[config.mk]
export PLATFORM = asap7
export DESIGN_NAME = mdu_seq
export DESIGN_NICKNAME = d
export VERILOG_FILES = /design/src/rtl/mdu_seq.sv
export SDC_FILE = /design/constraint.sdc
export NUM_CORES = 1
export LEC_CHECK = 0
export BUFFER_PORTS_ARGS = -buffer_cell BUFx4_ASAP7_75t_R
export CAP_MARGIN = 20
export CORE_MARGIN = 0.5
export CORE_UTILIZATION = 35
export CORNER = WC
export CTS_BUF_LIST = BUFx8_ASAP7_75t_R
export DETAILED_ROUTE_END_ITERATION = 7
export PLACE_DENSITY_LB_ADDON = 0.1
export SYNTH_ARGS = -nofsm -noshare
export SYNTH_HDL_FRONTEND = slang
export SYNTH_SLANG_ARGS = --single-unit
[constraint.sdc]
# times in ps, capacitances in fF
create_clock -name clk -period 910 [get_ports clk]
set_clock_uncertainty 10 [all_clocks]
set_input_delay 182 -clock clk [delete_from_list [all_inputs] [get_ports clk]]
set_output_delay 182 -clock clk [all_outputs]
set_load 2 [all_outputs]
[src/rtl/mdu_seq.sv]
// mdu_seq: multi-cycle unsigned multiply/divide sequencer (MULTU / DIVU).
//
// The block has no adder of its own. Each clock it drives one add or subtract
// through an external alu and folds the result into the HI/LO registers.
// MULTU uses shift-and-add. DIVU uses restoring shift-and-subtract.
// A request takes 32 iterations. done pulses on the 33rd cycle after start.
//
// Ports
//   clk, rstn      rising-edge clock; asynchronous active-low reset
//   start          one-cycle request, sampled only while idle
//   op             0 = MULTU, 1 = DIVU (sampled with start)
//   src_a, src_b   multiplicand/dividend, multiplier/divisor (sampled with start)
//   alu_a, alu_b   operands to the external alu
//   alu_op         2'b00 add (MUL), 2'b01 subtract (DIV), 2'b10 when idle/done
//   alu_c          result from the external alu
//   busy           high in MUL, DIV and DONE; the CPU stalls on it
//   done           one-cycle pulse; hi/lo hold the final result from this cycle
//   hi, lo         product high/low word, or remainder/quotient
//   dbg_state      current FSM state (IDLE=0, MUL=1, DIV=2, DONE=3)
//
// Handshake: start is accepted only when busy=0. Any start seen while busy=1
// is dropped and latches nothing. hi/lo are meaningful when done=1, and stay
// valid while idle until the next accepted start.
module mdu_seq #(
    parameter int WIDTH = 32,
    parameter int CNT_W = 5
) (
    input  logic             clk,
    input  logic             rstn,
    input  logic             start,
    input  logic             op,
    input  logic [WIDTH-1:0] src_a,
    input  logic [WIDTH-1:0] src_b,
    output logic [WIDTH-1:0] alu_a,
    output logic [WIDTH-1:0] alu_b,
    output logic [1:0]       alu_op,
    input  logic [WIDTH-1:0] alu_c,
    output logic             busy,
    output logic             done,
    output logic [WIDTH-1:0] hi,
    output logic [WIDTH-1:0] lo,
    output logic [1:0]       dbg_state
);

    typedef enum logic [1:0] {
        IDLE = 2'd0,
        MUL  = 2'd1,
        DIV  = 2'd2,
        DONE = 2'd3
    } state_t;

    state_t             state_q, state_d;
    logic [WIDTH-1:0]   hi_q, hi_d;
    logic [WIDTH-1:0]   lo_q, lo_d;
    logic [WIDTH-1:0]   opnd_q, opnd_d;
    logic [CNT_W-1:0]   cnt_q, cnt_d;

    // Divide step operands. The partial remainder is shifted left by one.
    // The bit shifted out of hi (ovf) means the remainder exceeds WIDTH
    // bits, so it is certainly >= the divisor.
    logic [WIDTH-1:0]   rem;
    logic               ovf;
    logic               ge;
    // Multiply step: a wrapped sum is smaller than one of its addends.
    // That gives the carry-out without a wider adder.
    logic               carry;
    logic               last_iter;

    assign rem       = {hi_q[WIDTH-2:0], lo_q[WIDTH-1]};
    assign ovf       = hi_q[WIDTH-1];
    assign ge        = ovf | (rem >= opnd_q);
    assign carry     = (alu_c < hi_q);
    assign last_iter = (cnt_q == {CNT_W{1'b1}});

    // ALU drive depends on registered state only. There is no path from
    // start/src_* to the alu.
    always_comb begin
        alu_a  = '0;
        alu_b  = '0;
        alu_op = 2'b10;
        case (state_q)
            MUL: begin
                alu_a  = hi_q;
                alu_b  = opnd_q;
                alu_op = 2'b00;
            end
            DIV: begin
                alu_a  = rem;
                alu_b  = opnd_q;
                alu_op = 2'b01;
            end
            default: ;
        endcase
    end

    always_comb begin
        state_d = state_q;
        hi_d    = hi_q;
        lo_d    = lo_q;
        opnd_d  = opnd_q;
        cnt_d   = cnt_q;
        case (state_q)
            IDLE: begin
                if (start) begin
                    opnd_d  = src_b;
                    cnt_d   = '0;
                    hi_d    = '0;
                    lo_d    = src_a;
                    state_d = op ? DIV : MUL;
                end
            end
            MUL: begin
                // {hi,lo} shifts right one bit. The sum and carry come in when
                // the current multiplier bit (lo[0]) is set.
                if (lo_q[0]) begin
                    hi_d = {carry, alu_c[WIDTH-1:1]};
                    lo_d = {alu_c[0], lo_q[WIDTH-1:1]};
                end else begin
                    hi_d = {1'b0, hi_q[WIDTH-1:1]};
                    lo_d = {hi_q[0], lo_q[WIDTH-1:1]};
                end
                cnt_d = cnt_q + 1'b1;
                if (last_iter) state_d = DONE;
            end
            DIV: begin
                hi_d  = ge ? alu_c : rem;
                lo_d  = {lo_q[WIDTH-2:0], ge};
                cnt_d = cnt_q + 1'b1;
                if (last_iter) state_d = DONE;
            end
            DONE: begin
                state_d = IDLE;
            end
            default: state_d = IDLE;
        endcase
    end

    always_ff @(posedge clk or negedge rstn) begin
        if (!rstn) begin
            state_q <= IDLE;
            hi_q    <= '0;
            lo_q    <= '0;
            opnd_q  <= '0;
            cnt_q   <= '0;
        end else begin
            state_q <= state_d;
            hi_q    <= hi_d;
            lo_q    <= lo_d;
            opnd_q  <= opnd_d;
            cnt_q   <= cnt_d;
        end
    end

    assign busy      = (state_q != IDLE);
    assign done      = (state_q == DONE);
    assign hi        = hi_q;
    assign lo        = lo_q;
    assign dbg_state = state_q;

endmodule

## Word level (Yosys, flattened, before mapping)

Cells that the tools add are included.

- Register bits after elaboration: 103
- Input port bits: 100
- Output and inout bits: 134
- Word-level logic and storage cells: 40

- $add $sub $neg: 1
- Order comparisons: 2
- Eq/ne operators: 6
- Muxes and demuxes: 16
- Bitwise operators: 1
- Reduce and logical (&&, ||, !) cells: 9

Operators by type and width:

| kind | number |
|---|---|
| 2-to-1 mux 32 bit | 6 |
| one-hot mux 32 bit (3 select lines) | 2 |
| one-hot mux 32 bit (2 select lines) | 1 |
| >= comparator 32 bit | 1 |
| < comparator 32 bit | 1 |
| one-hot mux 5 bit (2 select lines) | 1 |
| AND reduction 2 bit | 4 |
| 2-to-1 mux 2 bit | 3 |
| one-hot mux 2 bit (3 select lines) | 1 |
| adder 5 x 1 -> 5 bit, second input constant | 1 |
| equality test 5 bit, second input constant | 1 |
| 2-to-1 mux 5 bit | 1 |
| equality test 2 bit, second input constant | 2 |
| one-hot mux 2 bit (2 select lines) | 1 |
| nonzero test 2 bit | 2 |
| nonzero test 3 bit | 1 |
| equality test 2 x 1 -> 1 bit, second input constant | 1 |
| logical NOT 2 bit | 1 |
| inequality test 2 x 1 -> 1 bit, second input constant | 1 |
| inequality test 2 bit, second input constant | 1 |
| OR reduction 2 bit | 1 |
| OR 1 bit | 1 |

## Longest topological paths before layout

Gate-level depths: netlist (run 1).

- Depth in word-level cells: 4
- Mapped depth: 9
- Mapped depth without buffers: 8

## Worst setup path after synthesis (run 1)

OpenSTA, ideal clock, no wires.

- Path type: flip-flop to output port
- Start: register state_q[1], in the netlist dbg_state[1]
- End: output alu_b[22]
- Data arrival time: 424.9 ps
- Required time: 718.0 ps
- Path slack: 293.1 ps
- Cell stages (with the launch flop): 7
- Path buffers: 2
- Path through: DFFASRHQNx1 > BUFx2 > AND2x2 > OR2x2 > INVx1 > BUFx2 > NOR2x1

- Longest elaborated chain between the ends: 3
- Elaborated cells on any way between the ends: 4

RTL lines:

| what | RTL line | source |
|---|---|---|
| start: declaration | 52 | `state_t state_q, state_d;` |
| start signal: assignment | 146 | `state_q <= state_d;` |
| equality test 2 bit or equality test 2 x 1 -> 1 bit (tied branches) | 81 | `case (state_q)` |
| OR reduction 2 bit (no line) * | n/a |  |
| 2-to-1 mux 32 bit * | 81 |  |
| end: declaration | 35 | `output logic [WIDTH-1:0] alu_b,` |

Every way passes the cells marked *; elsewhere a longest branch is shown, timed or not.

## Worst setup path after layout (run 1)

- Start: register state_q[0], in the netlist dbg_state[0]
- End: output alu_b[15]

Same word-level chain as after synthesis.

==> results.md, run 1 <==
* Crit path kind: reg -> out
* HPWL Detailed at 2.264 mm
* CP Cell Sequence: INVx3 -> AND2x2 -> OR2x2 -> INVx2 -> BUFx5 -> NOR2x1 -> BUFx4
* Root Buffer: BUFx8
* Initial DRC count at 295
* Worst endpoint data arrival time at 586 ps
* Largest delay share family, worst path: buffers and inverters
* Initial Util at 35.63%
* Final worst setup slack at 132.0 ps
* Synthesized-area fraction occupied by adder cells at 0.4462%
* Simple-gate share of the synthesized area at 16.67%
* Clock Power Share at 7.4%
* Synth Cell Area at 117.6 um2
* Routed wl M4 at 309 um
* Max clock buf depth at 2
* Sequential fraction of the synthesis area at 33.19%
* Num ports at 234
* Post-Layout Cell Count at 1350
* M3 routed WL at 1.566 mm
* Crit path launch type: register
* Max stage delay on crit path at 124 ps
* Post-CTS setup buffers at 0
* Post-synthesis xor/xnor area fraction at 4.362%
* Dpl cells at 1334
* Synth Warn # at 1
* WL M2 at 1.386 mm
* # Max-Cap Violations at 0
* Switch Pwr at 409.3 uW
* Final hold slack at 98.46 ps
* Synth unique cells at 34
* Worst Max-Slew Pin Slew at 250.9 ps
* CTS tree: built
* Full die area at 373.8 um2
* Post-Route WL at 3.382 mm
* Most frequent cells in the layout: BUFx4, AO21x1, DFFASRHQNx1, TIEHIx1, AND2x2
* Resize count post-CTS at 0
* Slowest CP cell: DFFASRHQNx1
* Final GP Congestion at 0.5543
* Synth top area share at 33.19%
* Vias in the first global route at 9324
* Internal power at 539.5 uW
* GRT overflow at 0
* Global-route wire length before repair at 5.078 mm
* Cell row count at 67
* Die width at 19.33 um
* Clock Pin Slew Worst Setup and Hold Paths at 30 ps
* DR WL/cell at 2.505 um
* Synth top area cells: DFFASRHQNx1, AO21x1, AO22x1
* Final count of hold timing violations at 0
* # diodes at 0
* Setup_tns at 0 ps
* Clock H-tree levels at 3
* Leak pwr at 1677 nW
* Area Overhead vs Synth at 26.04%
* Critical Path End Type: primary output
* Comb power frac at 70.1%
* Slew Viols, Final at 0
* Vias at 10.50k
* Largest area contributor in the netlist: DFFASRHQNx1
* 1st-pass router iterations at 4
* CTS Buf Count at 9
* HP Class: reg -> reg
* Crit share post-route at 85.49%
* Worst slew margin at 21.60%
* DRC errors left at 0
* Share of layout cells above drive strength 1 at 39.56%
* Yosys reg bits at 103
* Vias per Instance at 7.774
* Peak supply drop at 1.923 mV
* RSZ-0062 raised after global routing: false
* Most common cell after layout, fill and taps aside: BUFx4
* Net count, final at 1311
* PD cells at 6410 nW/um2
* Gr usage total at 10.87%
* Final min period at 778.0 ps
* Port Buffers at 233
* Die H at 19.33 um
* Maximum clock frequency at 1285 MHz
* Worst Path Buf+Inv at 4
* Clock latency on the worst-skew pair at 83 ps
* CP Data Required Time at 718 ps
* Combinational family with the most area after synthesis: compound AO/OA/AOI/OAI gates
* Clk sinks at 103
* Crit path max fanout at 28
* Core area at 330.2 um2
* Tot Pwr at 950.5 uW
* Reg power frac at 22.5%
* DP Worst Slack at 226.9 ps
* Switching Share at 43.06%
* Mapped Cells at 920
* Post-synthesis compound-gate area fraction at 37.59%
* Post-DRT Antenna Nets at 0
* Final setup viols at 0
* Syn Area/Cell at 0.1279 um2
* Run status: finished, final reports clean
* CTS Hold Buffers Added at 0
* Pin count of the biggest net entering global routing at 73
==> power groups by stage <==
stage	Clock, mW	Combinational (mW)	Sequential, mW
3_3_place_gp	0	0.666	0.217
5_1_grt	0.0747	0.698	0.218
6_report	0.0703	0.666	0.214
3_5_place_dp	0	0.666	0.217
4_1_cts	0.0713	0.668	0.214
2_1_floorplan	0	0.506	0.209
==> routing by layer <==
layer  vias to the layer above  GRT usage, %
M6                           0             0
M2                        5888         27.06
M5                           2         2.747
M3                         655         20.84
M7                           -             0
M4                         140         2.579
M1                        3810             -
==> kinds of logic after synthesis <==
kind of cell,after synthesis
DFF,103
adders and majority gates,4
other,1
and+or+nand+nor,222
xor gates and xnor gates,32
buffers and inverters,153
AOI/OAI and AO/OA,405
==> worst min-delay path: stages, from the launching register on <==
cell,delay [ps]
DFFASRHQNx1,93
OAI21x1,16
OA21x2,25
==> through the flow <==
step / utilization (%) / cell area (um2)
after floorplan: - / 122.1
after global placement: 44.25 / 146.1
after detailed placement: 44.25 / 146.1
after CTS: 44.91 / 148.3
after global routing: 44.91 / 148.3
final: 44.91 / 148.3
==> cell type report <==
cell class              instances  area [um2]
inverters                      79       3.718
clock inverters                 6      0.4374
repair buffers                252       25.43
clock buffers                  10       1.750
multi-input cells             663       69.49
well taps                     134       3.907
flip-flops and latches        103       39.05
fillers                      1842       181.9
tie cells                     103       4.505
==> cells in the mapped netlist <==
cell type,n
OR3x1,3
AND4x1,4
OR2x2,14
AND3x1,37
AOI21x1,3
OA222x2,4
AND5x1,4
XNOR2x2,21
AND2x2,82
OAI21x1,9
AO32x1,24
AO222x2,1
BUFx3,2
NAND2x1,11
XOR2x2,11
OA21x2,6
OA211x2,51
INVx3,1
OA22x2,3
BUFx2,72
AO21x1,194
TIEHIx1,1
AO22x1,79
OR4x1,1
AO211x2,1
AOI22x1,5
AO221x1,21
MAJx2,4
DFFASRHQNx1,103
INVx1,67
AOI221x1,3
INVx2,11
NOR2x1,66
AOI211x1,1
==> registers in the layout, summed over array words and instances, names as in the netlist <==
signal,cells
cnt_q,5
dbg_state,2
hi,32
lo,32
opnd_q,32
==> worst paths after layout <==
check | from | depth (start not counted) | end | slack, ps
max | dbg_state[0]$_DFFE_PN0P_ | 7 | alu_b[15] | 132
min | cnt_q[1]$_DFFE_PN0P_ | 2 | cnt_q[1]$_DFFE_PN0P_ | 98
max reg2reg | opnd_q[7]$_DFFE_PN0P_ | 9 | hi[23]$_DFFE_PN0P_ | 228
min reg2reg | cnt_q[1]$_DFFE_PN0P_ | 2 | cnt_q[1]$_DFFE_PN0P_ | 98
max in group asynchronous | rstn | 2 | lo[29]$_DFFE_PN0P_ | 562
min in group asynchronous | rstn | 1 | lo[15]$_DFFE_PN0P_ | 112
No activity file was read; power rests on OpenSTA's default activity.
==> run 2: changes to the inputs <==
Settings changed: CORE_UTILIZATION 35 to 37.
==> run 2 against run 1 <==
Against the previous run: count of clock-buffer cells in the layout fell by 1; critical path depth did not move; via count decreased by 0.26%; sequential cell count did not move; register-to-register slack worse by 33 ps; first-iteration DRC count shrank 0.68%.
==> results.md, run 2 (same netlist as run 1, synthesis figures left out) <==
* Run status: finished, final reports clean
* Slew Viols, Final at 0 (unchanged)
* Initial Util at 37.73% (+2.1 points)
* Vias in the first global route at 9657 (+3.6%)
* CTS Buf Count at 9 (unchanged)
* Num ports at 234 (unchanged)
* Net count, final at 1311 (unchanged)
* Crit share post-route at 87.70% (+2.2 points)
* Core area at 311.8 um2 (-5.6%)
* Area Overhead vs Synth at 25.79%
* Worst Max-Slew Pin Slew at 228.5 ps (-22.33 ps)
* Die H at 18.83 um (-2.6%)
* Final GP Congestion at 0.5618 (+1.4%)
* Vias per Instance at 7.789 (+0.19%)
* Setup_tns at 0 ps (unchanged)
* GRT overflow at 0 (unchanged)
* HP Class: reg -> reg
* Clock Power Share at 7.1% (-0.3 points)
* # Max-Cap Violations at 0 (unchanged)
* Clock latency on the worst-skew pair at 82 ps (about the same)
* Gr usage total at 11.17% (+0.29 points)
* Internal power at 536.8 uW (-0.50%)
* Switch Pwr at 408.8 uW (-0.12%)
* HPWL Detailed at 2.224 mm (-1.8%)
* Final count of hold timing violations at 0 (unchanged)
* RSZ-0062 raised after global routing: false
* Most frequent cells in the layout: BUFx4, AO21x1, DFFASRHQNx1, TIEHIx1, AND2x2
* Post-DRT Antenna Nets at 0 (unchanged)
* Root Buffer: BUFx8
* Final min period at 798.1 ps (+20.15 ps)
* Maximum clock frequency at 1253 MHz (-2.5%)
* Global-route wire length before repair at 5.118 mm (+0.79%)
* Area after DPL at 146.0 um2 (about the same)
* Reg power frac at 22.5% (about the same)
* Die width at 18.83 um (-2.6%)
* Comb power frac at 70.4% (+0.3 points)
* Resize count post-CTS at 0 (unchanged)
* Worst slew margin at 28.58% (+7.0 points)
* Post-Route WL at 3.326 mm (-1.7%)
* Pin count of the biggest net entering global routing at 91 (+25%)
* Most common cell after layout, fill and taps aside: BUFx4
* # diodes at 0 (unchanged)
* Crit path launch type: register
* PD cells at 6401 nW/um2 (-0.14%)
* Crit path max fanout at 34 (+21%)
* Peak supply drop at 1.571 mV (-18%)
* Clock H-tree levels at 3 (unchanged)
* CP Data Required Time at 718 ps (about the same)
* Vias at 10.47k (-0.26%)
* Clk sinks at 103 (unchanged)
* Port Buffers at 233 (unchanged)
* Worst endpoint data arrival time at 606 ps (+20 ps)
* Max clock buf depth at 2 (unchanged)
* Final hold slack at 98.77 ps (+0.3099 ps)
* Full die area at 354.6 um2 (-5.1%)
* Critical Path End Type: primary output
* Initial DRC count at 293 (-0.68%)
* Leak pwr at 1674 nW (-0.16%)
* DR WL/cell at 2.475 um (-1.2%)
* CTS Hold Buffers Added at 0 (unchanged)
* CTS tree: built
* Tot Pwr at 947.3 uW (-0.33%)
* Finished Cell Area at 148.0 um2 (-0.20%)
* Crit path kind: reg -> out
* DRC errors left at 0 (unchanged)
* 1st-pass router iterations at 4 (unchanged)
* Switching Share at 43.16% (+0.092 points)
* Final setup viols at 0 (unchanged)
* Share of layout cells above drive strength 1 at 39.54% (about the same)
* Post-CTS setup buffers at 0 (unchanged)
* Clock Pin Slew Worst Setup and Hold Paths at 30 ps (about the same)
* Cell row count at 65 (-3.0%)
==> run 2: power by group through the flow <==
stage / Combinational, mW / Sequential [mW] / Clock (mW)
2_1_floorplan: 0.506 / 0.209 / 0
3_3_place_gp: 0.663 / 0.216 / 0
3_5_place_dp: 0.665 / 0.216 / 0
4_1_cts: 0.667 / 0.214 / 0.0683
5_1_grt: 0.698 / 0.217 / 0.0719
6_report: 0.667 / 0.213 / 0.0672
==> run 2: path summary, 6_finish.rpt <==
kind                                          start                endpoint  slack, ps  cells after the start
max                        dbg_state[0]$_DFFE_PN0P_               alu_b[23]        112                      7
min                            cnt_q[1]$_DFFE_PN0P_    cnt_q[1]$_DFFE_PN0P_         99                      2
max reg2reg                   opnd_q[7]$_DFFE_PN0P_       hi[6]$_DFFE_PN0P_        195                      9
min reg2reg                    cnt_q[1]$_DFFE_PN0P_    cnt_q[1]$_DFFE_PN0P_         99                      2
max in group asynchronous                      rstn      lo[21]$_DFFE_PN0P_        602                      2
min in group asynchronous                      rstn  opnd_q[14]$_DFFE_PN0P_         99                      1
==> run 2: per-stage QoR <==
stage	util [%]	setup WS, ps	instances
after detailed placement	46.82	201.2	1330
after floorplan	-	293.1	1022
after global placement	46.82	203.2	1330
after CTS	47.46	104.3	1344
after global routing	47.46	81.47	1344
final	47.46	111.9	1344
==> run 2: area by class of cell <==
class / instances / area, um2
fillers: 1723 / 163.8
repair buffers: 252 / 25.43
inverters: 79 / 3.718
well taps: 130 / 3.791
flip-flops and latches: 103 / 39.05
clock inverters: 5 / 0.4374
tie cells: 103 / 4.505
multi-input cells: 663 / 69.49
clock buffers: 9 / 1.575
==> run 2: metal layers <==
layer,global-route usage [%],routed length (um),up-vias
M7,0,0,-
M1,-,-,3808
M2,26.88,1324,5787
M4,3.532,319,139
M5,2.736,104,0
M6,0,0,0
M3,21.51,1578,734
==> run 2: critical path: stages (launching register included) <==
cell and delay [ps]:
DFFASRHQNx1 111, INVx3 67, AND2x2 57, OR2x2 47, INVx2 74, BUFx5 86, NOR2x1 23, BUFx4 48
==> run 3: changes to the inputs <==
Settings changed: PLACE_DENSITY from default to 0.59, PLACE_DENSITY_LB_ADDON 0.1 to default.
==> run 3 against run 2 <==
Against the previous run: core utilization is 0.13 points higher; combinational power hardly changed; largest power group unchanged; design area is 0.27% higher; non-clock buffer count stayed put; largest cell class unchanged; highest routed layer unchanged; first-iteration DRC count is 13% higher; wire length is 2.0% lower.
==> results.md, run 3 (same netlist as run 1, synthesis figures left out) <==
* Internal power at 542.9 uW (+1.1%)
* Run status: finished, final reports clean
* Critical R2R Launch: dbg_state[0]$_DFFE_PN0P_
* Worst Max-Slew Pin Slew at 288.8 ps (+60.31 ps)
* Max clock buf depth at 2 (unchanged)
* Post-Layout Cell Count at 1346 (+0.15%)
* Most frequent cells in the layout: BUFx4, AO21x1, DFFASRHQNx1, TIEHIx1, AND2x2
* Switching Share at 42.89% (-0.27 points)
* Vias at 10.52k (+0.49%)
* PD cells at 6426 nW/um2 (+0.38%)
* Resize count post-CTS at 0 (unchanged)
* Full die area at 354.6 um2 (unchanged)
* Initial Util at 37.73% (unchanged)
* Vias per Instance at 7.815 (+0.34%)
* # Max-Cap Violations at 0 (unchanged)
* Crit path kind: reg -> out
* Gr usage total at 10.99% (-0.18 points)
* Area Overhead vs Synth at 26.12%
* Root Buffer: BUFx8
* CP Cell Sequence: INVx3 -> AND2x2 -> OR2x2 -> INVx2 -> BUFx2 -> NOR2x1 -> BUFx4
* Reg power frac at 22.6% (about the same)
* Largest delay share family, worst path: buffers and inverters
* Leak pwr at 1682 nW (+0.46%)
* Critical Path End Type: primary output
* Worst endpoint data arrival time at 679 ps (+73 ps)
* Core area at 311.8 um2 (unchanged)
* Peak supply drop at 1.436 mV (-8.6%)
* Crit share post-route at 95.75% (+8.0 points)
* Slowest CP cell: DFFASRHQNx1
* Worst Setup SP: dbg_state[0]$_DFFE_PN0P_
* Vias in the first global route at 9586 (-0.74%)
* DRC errors left at 0 (unchanged)
* Crit path launch type: register
* CTS tree: built
* Maximum clock frequency at 1148 MHz (-8.4%)
* HPWL Detailed at 2.187 mm (-1.7%)
* DR WL/cell at 2.423 um (-2.1%)
* Pin count of the biggest net entering global routing at 76 (-16%)
* Most common cell after layout, fill and taps aside: BUFx4
* Post-DRT Antenna Nets at 0 (unchanged)
* HP Class: reg -> reg
* Initial DRC count at 331 (+13%)
* Reg2reg path depth at 7 (-2)
* Setup_tns at 0 ps (unchanged)
* Port Buffers at 233 (unchanged)
* Cell row count at 65 (unchanged)
* Slew Viols, Final at 0 (unchanged)
* CP endpoint: alu_b[4]
* Cell count along the critical path at 7 (unchanged)
* Die H at 18.83 um (unchanged)
* Max stage delay on crit path at 181 ps (+70 ps)
* Worst r2r dst: lo[0]$_DFFE_PN0P_
* Dpl cells at 1330 (unchanged)
* 1st-pass router iterations at 4 (unchanged)
* CP Data Required Time at 718 ps (about the same)
* CTS Hold Buffers Added at 0 (unchanged)
* Comb power frac at 69.6% (-0.8 points)
* Die width at 18.83 um (unchanged)
* Share of layout cells above drive strength 1 at 39.64% (+0.099 points)
* Clock Pin Slew Worst Setup and Hold Paths at 30 ps (about the same)
* Final setup viols at 0 (unchanged)
* Switch Pwr at 408.9 uW (about the same)
* Clock Power Share at 7.8% (+0.7 points)
* Final GP Congestion at 0.5624 (+0.11%)
* Num ports at 234 (unchanged)
* Clock H-tree levels at 3 (unchanged)
* Post-Route WL at 3.261 mm (-2.0%)
* Net count, final at 1311 (unchanged)
* Post-CTS setup buffers at 0 (unchanged)
* Clk sinks at 103 (unchanged)
* Worst Path Buf+Inv at 4 (unchanged)
* Final count of hold timing violations at 0 (unchanged)
* RSZ-0062 raised after global routing: false
* Final min period at 871.3 ps (+73.20 ps)
* Crit path max fanout at 19 (-44%)
* Reg2Reg Setup Slack at 198 ps (+2 ps)
* CTS Buf Count at 9 (unchanged)
* # diodes at 0 (unchanged)
* GRT overflow at 0 (unchanged)
* Global-route wire length before repair at 5.070 mm (-0.94%)
* Worst slew margin at 9.737% (-19 points)
* Clock latency on the worst-skew pair at 83 ps (about the same)
run 3: metrics by stage:
step / area (um2) / power, mW / setup slack [ps] / hold slack (ps) / util (%)
after global routing: 148.4 / 0.9937 / 1.479 / 104.2 / 47.59
after floorplan: 122.1 / 0.7151 / 293.1 / 94.78 / -
after global placement: 146.0 / 0.8796 / 136.1 / 99.33 / 46.82
after CTS: 148.4 / 0.9551 / 32.94 / 100.7 / 47.59
final: 148.4 / 0.9535 / 38.69 / 100.4 / 47.59
after detailed placement: 146.0 / 0.8807 / 128.0 / 100.8 / 46.82
run 3: cell type report:
| class | count | area, um2 |
|---|---|---|
| multi-input combinational | 663 | 69.49 |
| sequential | 103 | 39.05 |
| clock buffer | 10 | 1.750 |
| clock inverter | 6 | 0.6415 |
| tap | 130 | 3.791 |
| inverter | 79 | 3.718 |
| tie | 103 | 4.505 |
| timing repair buffer | 252 | 25.44 |
| fill | 1735 | 163.4 |
run 3: power groups by stage:
stage	Clock, mW	Combinational (mW)	Sequential [mW]
2_1_floorplan	0	0.506	0.209
3_3_place_gp	0	0.661	0.218
3_5_place_dp	0	0.662	0.218
4_1_cts	0.0752	0.664	0.216
5_1_grt	0.0783	0.695	0.220
6_report	0.0741	0.664	0.216
run 3: worst min-delay path by stage:
stage                               from              endpoint  slack, ps  depth (start not counted)
CTS                 cnt_q[1]$_DFFE_PN0P_  cnt_q[1]$_DFFE_PN0P_        101                          2
global placement    cnt_q[1]$_DFFE_PN0P_  cnt_q[1]$_DFFE_PN0P_         99                          2
detailed placement     lo[7]$_DFFE_PN0P_     lo[7]$_DFFE_PN0P_        101                          2
finish              cnt_q[1]$_DFFE_PN0P_  cnt_q[1]$_DFFE_PN0P_        100                          2
global route        cnt_q[1]$_DFFE_PN0P_  cnt_q[1]$_DFFE_PN0P_        104                          2
floorplan           cnt_q[1]$_DFFE_PN0P_  cnt_q[1]$_DFFE_PN0P_         95                          2
run 3: routing by layer:
| layer | share of wire [%] | routed length (um) | vias up | track usage (%) |
|---|---|---|---|---|
| M1 | - | - | 3810 | - |
| M2 | 41 | 1323 | 5824 | 27.05 |
| M3 | 46 | 1501 | 742 | 20.79 |
| M4 | 10 | 326 | 143 | 3.150 |
| M5 | 3.4 | 110 | 0 | 2.839 |
| M6 | 0 | 0 | 0 | 0 |
| M7 | 0 | 0 | - | 0 |
run 3: worst register-to-register path, stage delays in order (launching register included):
cell and delay (ps):
DFFASRHQNx1 176, BUFx3 90, NAND2x1 45, OR2x2 110, OAI21x1 90, BUFx2 87, AO32x1 66, AO21x1 34
